`src/rtl/dotprod_stream_ctrl.sv`:
```
// dotprod_stream_ctrl: stream-to-vector front end for the dotprod core.
//
// Collects (a,b) element pairs from a valid/ready input stream into an
// N-element vector bank, zero-pads short vectors, starts the core and
// returns the captured result with its element count on a valid/ready
// output stream. There is a single bank, so filling and computing never
// overlap.
//
// Ports:
//   clk, rst_n       clock (rising edge), asynchronous active-low reset
//   in_valid/ready   input pair handshake
//   in_a, in_b       element pair, two's complement (not interpreted here)
//   in_last          marks the final pair of the current vector
//   dp_a, dp_b       packed vectors to the core, element i at [i*IN_WIDTH +: IN_WIDTH]
//   dp_start         core start, held high until the core reports done
//   dp_done          core done
//   dp_result        core result
//   out_valid/ready  result handshake
//   out_result       captured dot product
//   out_count        number of real (non-padded) elements in the vector
module dotprod_stream_ctrl #(
    parameter int unsigned N         = 8,
    parameter int unsigned IN_WIDTH  = 32,
    parameter int unsigned OUT_WIDTH = 64,
    localparam int unsigned CNT_W    = $clog2(N + 1)
) (
    input  logic                    clk,
    input  logic                    rst_n,

    input  logic                    in_valid,
    output logic                    in_ready,
    input  logic [IN_WIDTH-1:0]     in_a,
    input  logic [IN_WIDTH-1:0]     in_b,
    input  logic                    in_last,

    output logic [N*IN_WIDTH-1:0]   dp_a,
    output logic [N*IN_WIDTH-1:0]   dp_b,
    output logic                    dp_start,
    input  logic                    dp_done,
    input  logic [OUT_WIDTH-1:0]    dp_result,

    output logic                    out_valid,
    input  logic                    out_ready,
    output logic [OUT_WIDTH-1:0]    out_result,
    output logic [CNT_W-1:0]        out_count
);

    typedef enum logic [1:0] {
        FILL = 2'd0,
        RUN  = 2'd1,
        OUT  = 2'd2
    } state_t;

    state_t           state;
    logic [CNT_W-1:0] cnt;
    logic             accept;
    logic             close_vec;

    // in_ready is a register that mirrors (state == FILL), so accept is
    // only ever true in FILL.
    assign accept    = in_valid & in_ready;

    // A vector closes on in_last or when the Nth element is accepted.
    assign close_vec = accept & (in_last | (cnt == CNT_W'(N - 1)));

    // Controller state, vector bank and all registered outputs.
    always_ff @(posedge clk or negedge rst_n) begin
        if (!rst_n) begin
            state      <= FILL;
            cnt        <= '0;
            in_ready   <= 1'b1;
            dp_a       <= '0;
            dp_b       <= '0;
            dp_start   <= 1'b0;
            out_valid  <= 1'b0;
            out_result <= '0;
            out_count  <= '0;
        end else begin
            case (state)
                FILL: begin
                    if (accept) begin
                        // Write slot cnt; on close, clear every slot above it
                        // so stale data from an earlier vector never reaches
                        // the core.
                        for (int unsigned i = 0; i < N; i++) begin
                            if (CNT_W'(i) == cnt) begin
                                dp_a[i*IN_WIDTH +: IN_WIDTH] <= in_a;
                                dp_b[i*IN_WIDTH +: IN_WIDTH] <= in_b;
                            end else if (close_vec && (CNT_W'(i) > cnt)) begin
                                dp_a[i*IN_WIDTH +: IN_WIDTH] <= '0;
                                dp_b[i*IN_WIDTH +: IN_WIDTH] <= '0;
                            end
                        end

                        if (close_vec) begin
                            out_count <= cnt + CNT_W'(1);
                            cnt       <= '0;
                            dp_start  <= 1'b1;
                            in_ready  <= 1'b0;
                            state     <= RUN;
                        end else begin
                            cnt <= cnt + CNT_W'(1);
                        end
                    end
                end

                RUN: begin
                    // Bank stays frozen: the core samples it one cycle
                    // after start and start is held until done.
                    if (dp_done) begin
                        out_result <= dp_result;
                        dp_start   <= 1'b0;
                        out_valid  <= 1'b1;
                        state      <= OUT;
                    end
                end

                OUT: begin
                    // At least one cycle with start low here lets the core
                    // fall back to idle before the next start.
                    if (out_ready) begin
                        out_valid <= 1'b0;
                        in_ready  <= 1'b1;
                        state     <= FILL;
                    end
                end

                default: begin
                    state     <= FILL;
                    cnt       <= '0;
                    in_ready  <= 1'b1;
                    dp_start  <= 1'b0;
                    out_valid <= 1'b0;
                end
            endcase
        end
    end

endmodule

```
`config.mk`:
```
export PLATFORM = ihp-sg13g2
export DESIGN_NAME = dotprod_stream_ctrl
export DESIGN_NICKNAME = d
export VERILOG_FILES = /design/src/rtl/dotprod_stream_ctrl.sv
export SDC_FILE = /design/constraint.sdc
export NUM_CORES = 1
export LEC_CHECK = 0
export BUFFER_PORTS_ARGS = -buffer_cell sg13g2_buf_2
export CAP_MARGIN = 20
export CORE_ASPECT_RATIO = 0.75
export CORE_UTILIZATION = 45
export CTS_CLUSTER_DIAMETER = 80
export CTS_CLUSTER_SIZE = 8
export DETAILED_ROUTE_END_ITERATION = 10
export PLACE_DENSITY = 0.78
export SYNTH_ARGS = -nofsm -noshare
export SYNTH_HDL_FRONTEND = slang
export SYNTH_SLANG_ARGS = --single-unit
```
`constraint.sdc`:
```
create_clock -name clk -period 1.4 [get_ports clk]
set_input_delay 0.14 -clock clk [delete_from_list [all_inputs] [get_ports clk]]
set_output_delay 0.14 -clock clk [all_outputs]
set_load 0.1 [all_outputs]
```
* After elaboration in Yosys (flattened, before gate mapping) *
Index checks and enable logic that the tools add are counted.

word-level totals
  register bits after elaboration = 589
  word-level logic and storage cells = 124

cells by class
  add/subtract/negate cells = 1
  magnitude comparators = 7
  equality and inequality tests = 14
  mux-type cells = 40
  bitwise operators = 7
  reduce and logical (&&, ||, !) cells = 32

operators by type and width
  cell                                                          count
  two-way mux 32 bit                                            21
  AND reduction 3 bit                                           10
  equality test 3 x 4 -> 1 bit, first input constant            4
  greater-than comparator 3 x 4 -> 1 bit, first input constant  4
  nonzero test 2 bit                                            7
  AND reduction 4 bit                                           3
  one-hot mux 1 bit (3 select lines)                            3
  equality test 2 x 4 -> 1 bit, first input constant            2
  greater-than comparator 2 x 4 -> 1 bit, first input constant  2
  two-way mux 1 bit                                             8
  two-way mux 2 bit                                             4
  two-way mux 4 bit                                             2
  inequality test 2 bit, second input constant                  4
  one-hot mux 4 bit (2 select lines)                            1
  logical AND 1 bit                                             7
  one-hot mux 2 bit (3 select lines)                            1
  adder 4 x 1 -> 4 bit, second input constant                   1
  equality test 1 x 4 -> 1 bit, first input constant            1
  equality test 4 x 3 -> 1 bit, second input constant           1
  greater-than comparator 1 x 4 -> 1 bit, first input constant  1
  logical NOT 4 bit                                             1
  inverter 1 bit                                                4
  AND reduction 2 bit                                           2
  AND 1 bit                                                     2
  5 further kinds                                               5

* Logic depth before layout (Yosys ltp) *
Gate-level depths: netlist (run 1).

  depth in word-level cells = 6
  gate-level depth with buffers = 8

* Least setup slack after synthesis (run 1) *
OpenSTA, ideal clock, no wires.

  path kind = register to register
  from = register state[0]
  to = register dp_a[34]
  setup time = 0.124 ns
  arrival time = 0.999 ns
  required time = 1.276 ns
  setup slack = 0.277 ns
  stages on the path, launching flop included = 8
  cell sequence = dfrbpq_1 > buf_16 > nor2_2 > nand2_2 > or4_1 > buf_8 > buf_16 > mux2_1

on the way
  longest elaborated chain between the ends = 2

ends and longest elaborated chain
  element                         line  source
  start: declaration              54    state_t state;
  start signal: assignment        69    state <= FILL;
  start signal: assignment        100   state <= RUN;
  start signal: assignment        114   state <= OUT;
  logical NOT 2 bit               79    case (state)
  AND reduction 3 bit (no line)   -
  end signal: indexed assignment  87    dp_a[i*IN_WIDTH +: IN_WIDTH] <= in_a;
  end: declaration                36    output logic [N*IN_WIDTH-1:0] dp_a,

Every way passes these cells.
A chain may end at the register's enable or synchronous reset.

* Worst setup path in the final report (run 1) *
  from = register cnt[2]
  to = register dp_a[61]

on the way
  longest elaborated chain between the ends = 6
  elaborated cells on any way between the ends = 9
  those cells by class = 1 x order compare; 2 x eq/ne; 1 x mux; 2 x bitwise; 3 x reduce/logical

ends and longest elaborated chain
  element                        line  source
  start: declaration             55    logic [CNT_W-1:0] cnt;
  start signal: assignment       102   cnt <= cnt + CNT_W'(1);
  equality test 4 x 3 -> 1 bit   64    assign close_vec = accept & (in_last | (cnt == CNT_W'(N - 1)));
  bitwise OR 1 bit               64
  AND 1 bit                      64
  logical AND 1 bit              89    end else if (close_vec && (CNT_W'(i) > cnt)) begin
  nonzero test 2 bit (no line)   -
  AND reduction 3 bit (no line)  -

Parallel ways exist; a longest one is shown, timed or not.

==> flow_summary.ini, run 1 <==
[status]
status = finished with violations
violations = max-fanout violations

[finish]
drive_gt1_frac = 0.315
layout.nets = 3327
antenna_cells = 0
area_growth_pct = 28.8
layout_commonest_cell = buf_2
final_cell_mix = buf_2 (783), dfrbpq_1 (586), inv_1 (327), o21ai_1 (267), mux2_1 (260)

[timing]
finalCritPeriodShare = 0.965
final.min_clock_period_ns = 1.35
finalHoldViolations = 0
drv_fanout = 1
slew_viol_final = 0
skew_ns = 0.00651
slew_headroom = 0.862
fmax_mhz = 740
finalWorstSetupSlack_ns = 0.0483
worst_pin_slew_ns = 0.345
holdWs_ns = 0.0594
setup_viol = 0
rsz0062_at_grt = true

[grt]
grt_max_degree = 17
metal2_usage = 0.307
grt.metal3_usage = 0.198
grt_pass1_vias = 20000
antenna_found_initial = 0
grt_pass1_wl_microns = 176000
busiest_layer = Metal2
use_metal4 = 0.00685
grt.overflow.total = 0
grt_usage = 0.126

[floorplan]
nWellTaps = 0
dieArea_sq_mm = 0.125
fp-row-count = 72
coreArea_sq_mm = 0.0998
die_y_microns = 310
num_io_pins = 717
initial_core_util = 0.456
die_x_microns = 402

[synth]
ys_types = 30
synth_compound_area_frac = 0.0710
synth.cell_area_sq_mm = 0.0455
synth.avg_cell_area_sq_um = 21.1
synth-simple-area-share = 0.0807
synthMuxAreaShare = 0.104
seq_area_frac_synth = 0.635
synth_comb_area_leader = buffers and inverters
synth-seq-cells = 589
yosysWarningCount = 1
syn_nets = 2286
synthXorXnorAreaFrac = 0
syn_inst = 2152

[detailed_routing]
dr.pass1.iters = 4
wl_metal4_microns = 5400
wl_per_cell_microns = 39.2
vias = 19700
vias_per_cell = 6.14
ant_nets = 0
routed_wl_microns = 126000
drtIter0Drc = 1367
metal3_length_microns = 54700
drc_errors = 0
wirelength_metal2_microns = 65400

[worst_setup_path]
cp-start-kind = flop
crit_buf_inv = 3
worstPathCellList = or2_2 -> buf_1 -> or4_1 -> buf_4 -> buf_1 -> mux2_1
crit_top_cell = buf_1
cp.required_ns = 1.61
cp_slowest_cell = or4_1
cpLargestDelayFamily = simple AND/OR/NAND/NOR gates
crit_type = reg2reg
crit_fanout = 8
end_kind = flop
max_stage_delay_ns = 0.28
critPathArrivalTime_ns = 1.56

[placement]
dp_slack_ns = -0.157
io_buffers = 716
gp_routability_congestion = 0.565
dp_hpwl_microns = 95400

[cts]
clock_latency_ns = 0.33
cts_tree = done
clockBufferDepth = 3
clk_pin_slew_ns = 0.02
cts_sinks = 589
h-tree-depth = 4
numCtsBuffers = 94
clock-root-buffer = buf_16

[power]
vdd_ir_drop_max_uv = 32800
leakagePower_uw = 3.11
cellPowerDensity_mw_per_mm2 = 1430

[hold_path]
hold_path.class = in2reg

[run]
cap_viol_max_count = 0
## what timing repair did
item | 4_1_cts | 5_1_grt
setup endpoints to repair | 102 | 256
gates resized for setup | 5 | 35
setup buffers | 2 | 12
pin swaps | 3 | 9
endpoints found under the hold margin | 68 | 0
hold buffers | 67 | 0
## worst register-to-register path, stage delays in order (launching register included)
cell,delay [ns]
dfrbpq_1,0.23
or2_2,0.20
buf_1,0.09
or4_1,0.28
buf_4,0.14
buf_1,0.13
mux2_1,0.15
## Yosys cell counts
cell,n,area (sq um)
and3_1,1,12.7
nand3_1,68,617
nor2_1,6,43.5
nor4_1,1,10.9
a21oi_1,7,63.5
or2_1,4,36.3
buf_1,74,537
nand3b_1,2,25.4
buf_16,13,590
nor3_2,1,16.3
buf_2,20,181
nor2_2,1,10.9
o21ai_1,267,2420
inv_1,325,1770
nand2_1,203,1470
a22oi_1,65,705
buf_4,32,464
a21o_1,2,25.4
mux2_1,260,4720
or3_1,1,12.7
nand2b_1,6,54.4
nor3_1,1,9.07
a221oi_1,1,14.5
or4_1,2,29.0
nor2b_1,2,18.1
and2_1,130,1180
nand2_2,1,10.9
buf_8,62,1460
dfrbpq_1,589,28900
nor4_2,5,109
## kinds of logic (layout without fill, tap and decap cells)
group,after synthesis,count (layout)
DFF,589,589
buffers and inverters,526,1575
and+or+nand+nor,435,435
AOI/OAI and AO/OA,342,342
muxes,260,260
## per-layer routing
layer,share of wire,vias to the layer above
Metal2,0.52,9572
Metal1,-,9460
Metal4,0.043,0
Metal3,0.44,618
Metal5,0,-
## path summary, 6_finish.rpt
| path | endpoint | slack, ns | start | depth (start not counted) |
|---|---|---|---|---|
| worst max-delay path | dp_a[61] | 0.05 | cnt[2] | 6 |
| worst min-delay path | dp_a[217] | 0.06 | in_a[25] | 3 |
| worst max register to register | dp_a[61] | 0.05 | cnt[2] | 6 |
| worst min register to register | dp_a[164] | 0.29 | dp_a[164] | 2 |
| max in group asynchronous | dp_b[134] | 0.61 | rst_n | 4 |
| min in group asynchronous | dp_b[176] | 0.25 | rst_n | 2 |
## final cells by class
class	count	area, sq um
fill	4765	41200
sequential	589	28900
timing repair buffer	1146	11700
multi-input combinational	1037	11700
clock buffer	102	4600
inverter	325	1770
clock inverter	2	10.9
## metrics by stage
stage	instance area, sq um	power, uW	cells	util	TNS, ns
after floorplan	45500	60000	2152	-	0
after global placement	52600	67300	3014	0.527	-5.52
after detailed placement	52600	67700	3016	0.527	-7.24
after CTS	58400	83500	3189	0.585	0
after global routing	58600	85700	3201	0.587	-0.0346
final	58600	83700	3201	0.587	0
## registers in the layout, indices dropped and copies added, names as in the netlist
| register | cells |
|---|---|
| out_result | 64 |
| dp_a | 256 |
| in_ready | 1 |
| dp_start | 1 |
| cnt | 4 |
| state | 2 |
| dp_b | 256 |
| out_valid | 1 |
| out_count | 4 |
## power breakdown
| group | switching [uW] | total, uW | internal (uW) |
|---|---|---|---|
| logic | 27000 | 33900 | 6890 |
| registers | 2510 | 34100 | 31600 |
| clock network | 5200 | 15700 | 10500 |
| total | 34700 | 83700 | 49000 |
Note: power is estimated with default switching activity, not from simulation.
==> inputs of run 2 (changes only) <==
--- a/config.mk
+++ b/config.mk
@@ -9,6 +9,7 @@
 export CAP_MARGIN = 20
 export CORE_ASPECT_RATIO = 0.75
 export CORE_UTILIZATION = 45
+export CTS_BUF_LIST = sg13g2_buf_16
 export CTS_CLUSTER_DIAMETER = 80
 export CTS_CLUSTER_SIZE = 8
 export DETAILED_ROUTE_END_ITERATION = 10
==> flow_summary.ini, run 2 (synthesis results as in run 1) <==
[status]
status = finished with violations
violations = max-fanout violations

[worst_setup_path]
max_stage_delay_ns = 0.28
crit_buf_inv = 3
reg2reg_to = dp_a[61]
worstPathCellList = or2_2 -> buf_1 -> or4_1 -> buf_4 -> buf_1 -> mux2_1
cpLargestDelayFamily = simple AND/OR/NAND/NOR gates
cp-start-kind = flop
cp_num_cells = 6
crit_type = reg2reg
r2r-start = cnt[2]
rrSetupSlack_ns = 0.05
crit_fanout = 8
cp.required_ns = 1.61
end_kind = flop
critPathArrivalTime_ns = 1.56
crit_start = cnt[2]
cp_slowest_cell = or4_1
reg2regPathDepth = 6
crit_top_cell = buf_1
cp-endpoint = dp_a[61]

[detailed_routing]
routed_wl_microns = 126000
drtIter0Drc = 1398
vias_per_cell = 6.15
ant_nets = 0
wl_per_cell_microns = 39.2
dr.pass1.iters = 4
vias = 19700
drc_errors = 0

[finish]
fillCellCount = 4766
layout.nets = 3327
layout_commonest_cell = buf_2
drive_gt1_frac = 0.315
stdcell_area_sq_mm = 0.0586
seq_area_sq_mm = 0.0289
multi_input_area_sq_mm = 0.0117
fin_cells = 3201
area_growth_pct = 28.8
final_cell_mix = buf_2 (783), dfrbpq_1 (586), inv_1 (327), o21ai_1 (267), mux2_1 (260)
top_regs = dp_a x256, dp_b x256, out_result x64
antenna_cells = 0

[cts]
cts_tree = done
clock-root-buffer = buf_16
cts_sinks = 589
numCtsBuffers = 94
clockBufferDepth = 3
clock_latency_ns = 0.33
h-tree-depth = 4
clk_pin_slew_ns = 0.02

[floorplan]
coreArea_sq_mm = 0.0998
dieArea_sq_mm = 0.125
die_x_microns = 402
initial_core_util = 0.456
nWellTaps = 0
fp-row-count = 72
die_y_microns = 310
num_io_pins = 717

[power]
power_uw = 83700
cellPowerDensity_mw_per_mm2 = 1430
leakagePower_uw = 3.11
vdd_ir_drop_max_uv = 32600

[timing]
setup_viol = 0
finalCritPeriodShare = 0.964
slew_viol_final = 0
skew_ns = 0.00622
final.min_clock_period_ns = 1.35
finalHoldViolations = 0
rsz0062_at_grt = true
fmax_mhz = 741
slew_headroom = 0.862
worst_pin_slew_ns = 0.345
drv_fanout = 1
fin_tns_setup_ns = 0
holdWs_ns = 0.0611

[run]
cap_viol_max_count = 0

[grt]
grt_max_degree = 17
antenna_found_initial = 0
grt_pass1_wl_microns = 176000
grt_pass1_vias = 20000
grt.overflow.total = 0
grt_usage = 0.126

[placement]
io_buffers = 716
dp_hpwl_microns = 95400
gp_routability_congestion = 0.565
post_dp_cell_area_sq_mm = 0.0526
dp.cells = 3016

[hold_path]
hold_path.class = in2reg
[run 2: final cells by class]
type	instances	share of cell area
sequential	589	0.493
multi-input combinational	1037	0.199
clock inverter	3	0.000372
clock buffer	101	0.0782
timing repair buffer	1146	0.200
inverter	325	0.0302
[run 2: worst min path at each step]
stage,from,end,slack (ns),depth (start not counted)
2_1_floorplan,dp_done,state[0],0.22,1
3_3_place_gp,dp_start,dp_start,0.28,2
3_5_place_dp,dp_a[162],dp_a[162],0.29,2
4_1_cts,in_a[12],dp_a[76],0.003,3
5_1_grt,in_a[12],dp_a[76],0.008,3
6_report,in_a[22],dp_a[86],0.06,3
[run 2: what timing repair did]
item                                    in CTS  in global routing
endpoints found under the setup margin     102                256
setup buffers                                2                 12
resized for setup                            5                 35
cloned                                       0                  0
endpoints found under the hold margin       68                  0
hold buffers                                67                  0
pin swaps                                    3                  9
[run 2: worst min-delay path, stage by stage]
cell and delay [ns]:
buf_2 0.12, nand2_1 0.05, o21ai_1 0.04
[run 2: per-stage QoR]
stage               setup slack, ns   util
floorplan                     0.277      -
global placement             -0.129  0.527
detailed placement           -0.157  0.527
CTS                         0.00154  0.585
global route                -0.0124  0.587
finish                       0.0503  0.587
[run 2: metal layers]
layer   GRT usage  part of all wire  wire [microns]  vias to the layer above
Metal1          -                 -               -                     9461
Metal2      0.307              0.52           65500                     9613
Metal3      0.198              0.44           54700                      603
Metal4    0.00685             0.042            5300                        2
Metal5          0           0.00011              14                        -
[run 2: where the power goes]
part	switching [uW]	internal [uW]	total (uW)
logic	27000	6890	33900
clock network	5220	10500	15700
registers	2520	31600	34100
==> inputs of run 3 (changes only) <==
--- a/config.mk
+++ b/config.mk
@@ -13,7 +13,7 @@
 export CTS_CLUSTER_DIAMETER = 80
 export CTS_CLUSTER_SIZE = 8
 export DETAILED_ROUTE_END_ITERATION = 10
-export PLACE_DENSITY = 0.78
+export PLACE_DENSITY = 0.76
 export SYNTH_ARGS = -nofsm -noshare
 export SYNTH_HDL_FRONTEND = slang
 export SYNTH_SLANG_ARGS = --single-unit
==> flow_summary.ini, run 3 (synthesis results as in run 1) <==
[status]
violations = max-fanout violations
status = finished with violations

[worst_setup_path]
crit_buf_inv = 4
cp_slowest_cell = or4_1
cp-start-kind = flop
end_kind = flop
crit_fanout = 8
crit_type = reg2reg
critPathArrivalTime_ns = 1.56
max_stage_delay_ns = 0.24
worstPathCellList = or2_2 -> or4_1 -> buf_4 -> buf_2 -> buf_1 -> a22oi_1 -> inv_1
cp.required_ns = 1.61
cpLargestDelayFamily = simple AND/OR/NAND/NOR gates

[power]
vdd_ir_drop_max_uv = 21200
cellPowerDensity_mw_per_mm2 = 1440
power_uw = 83700
leakagePower_uw = 3.13

[timing]
finalCritPeriodShare = 0.963
slew_viol_final = 0
slew_headroom = 0.867
final.min_clock_period_ns = 1.35
worst_pin_slew_ns = 0.334
fin_tns_setup_ns = 0
fmax_mhz = 742
skew_ns = 0.00847
finalHoldViolations = 0
setup_viol = 0
drv_fanout = 1

[detailed_routing]
drc_errors = 0
wl_per_cell_microns = 40.0
ant_nets = 0
vias_per_cell = 6.33
drtIter0Drc = 1491
routed_wl_microns = 128000
wirelength_metal2_microns = 68800
vias = 20200
dr.pass1.iters = 4
wl_metal4_microns = 5920
metal3_length_microns = 52900

[finish]
fin_util = 0.584
layout_commonest_cell = buf_2
multi_input_area_sq_mm = 0.0116
top_regs = dp_a x256, dp_b x256, out_result x64
drive_gt1_frac = 0.315
final_cell_mix = buf_2 (802), dfrbpq_1 (586), inv_1 (326), o21ai_1 (267), mux2_1 (260)
layout.nets = 3317
antenna_cells = 0
area_growth_pct = 28.1
seq_area_sq_mm = 0.0289
fillCellCount = 4777

[floorplan]
initial_core_util = 0.456
die_y_microns = 310
dieArea_sq_mm = 0.125
nWellTaps = 0
coreArea_sq_mm = 0.0998
die_x_microns = 402
num_io_pins = 717
fp-row-count = 72

[cts]
clockBufferDepth = 3
clock-root-buffer = buf_16
clk_pin_slew_ns = 0.02
clock_latency_ns = 0.33
cts_sinks = 589
numCtsBuffers = 93
h-tree-depth = 4
cts_tree = done

[grt]
grt_pass1_wl_microns = 180000
grt_max_degree = 17
grt_usage = 0.127
grt.overflow.total = 0
grt_pass1_vias = 20500
antenna_found_initial = 0

[placement]
gp_routability_congestion = 0.561
io_buffers = 716
dp_hpwl_microns = 97700

[run]
cap_viol_max_count = 0

[hold_path]
hold_path.class = in2reg
==> run 3: cell types whose count changed in the layout (fill, tap and decap cells not counted), sizes merged <==
| cell | previous run | this run |
|---|---|---|
| buf | 1180 | 1170 |
| inv | 328 | 326 |
==> run 3: power by group <==
part	total, uW	switching [uW]	internal, uW
sequential	34400	2870	31600
combinational	33700	26900	6850
clock	15500	5120	10400
==> run 3: stage by stage <==
step	setup WS, ns	hold slack, ns	instances	cell area, sq um
after floorplan	0.277	0.221	2152	45500
after global placement	-0.226	0.278	3005	52400
after detailed placement	-0.257	0.290	3007	52400
after CTS	0.000901	0.00840	3183	58100
after global routing	-0.0300	0.00958	3189	58300
final	0.0523	0.0664	3189	58300
==> run 3: layer usage <==
layer / vias to the layer above / share of wire / GRT usage
Metal1: 9445 / - / -
Metal2: 9922 / 0.54 / 0.323
Metal3: 804 / 0.41 / 0.194
Metal4: 2 / 0.046 / 0.00454
Metal5: - / 0.000031 / 0
==> run 3: final timing paths <==
kind	slack [ns]	startpoint	depth (start not counted)	endpoint
max reg2reg	0.05	state[0]	7	dp_b[115]
max in group asynchronous	0.56	rst_n	4	dp_b[182]
min in group asynchronous	0.33	rst_n	2	dp_a[250]
min reg2reg	0.29	dp_b[93]	2	dp_b[93]
max	0.05	state[0]	7	dp_b[115]
min	0.07	in_a[13]	3	dp_a[205]
==> run 3: layout make-up <==
type,count,share of cell area
inverters,325,0.0304
clock buffers,100,0.0779
repair buffers,1137,0.197
multi-input cells,1037,0.200
clock inverters,1,0.0000934
flip-flops and latches,589,0.495
==> run 3: worst reg2reg max path, stage delays in order (launching register included) <==
cell,delay (ns)
dfrbpq_1,0.21
or2_2,0.22
or4_1,0.24
buf_4,0.12
buf_2,0.13
buf_1,0.14
a22oi_1,0.13
inv_1,0.06
==> run 3: timing repair <==
| action | in CTS | in global routing |
|---|---|---|
| resized for setup | 9 | 20 |
| hold buffers | 67 | 0 |
| setup buffers | 8 | 6 |
| endpoints found under the setup margin | 107 | 308 |
| hold endpoints to repair | 67 | 0 |
| pin swaps | 5 | 4 |
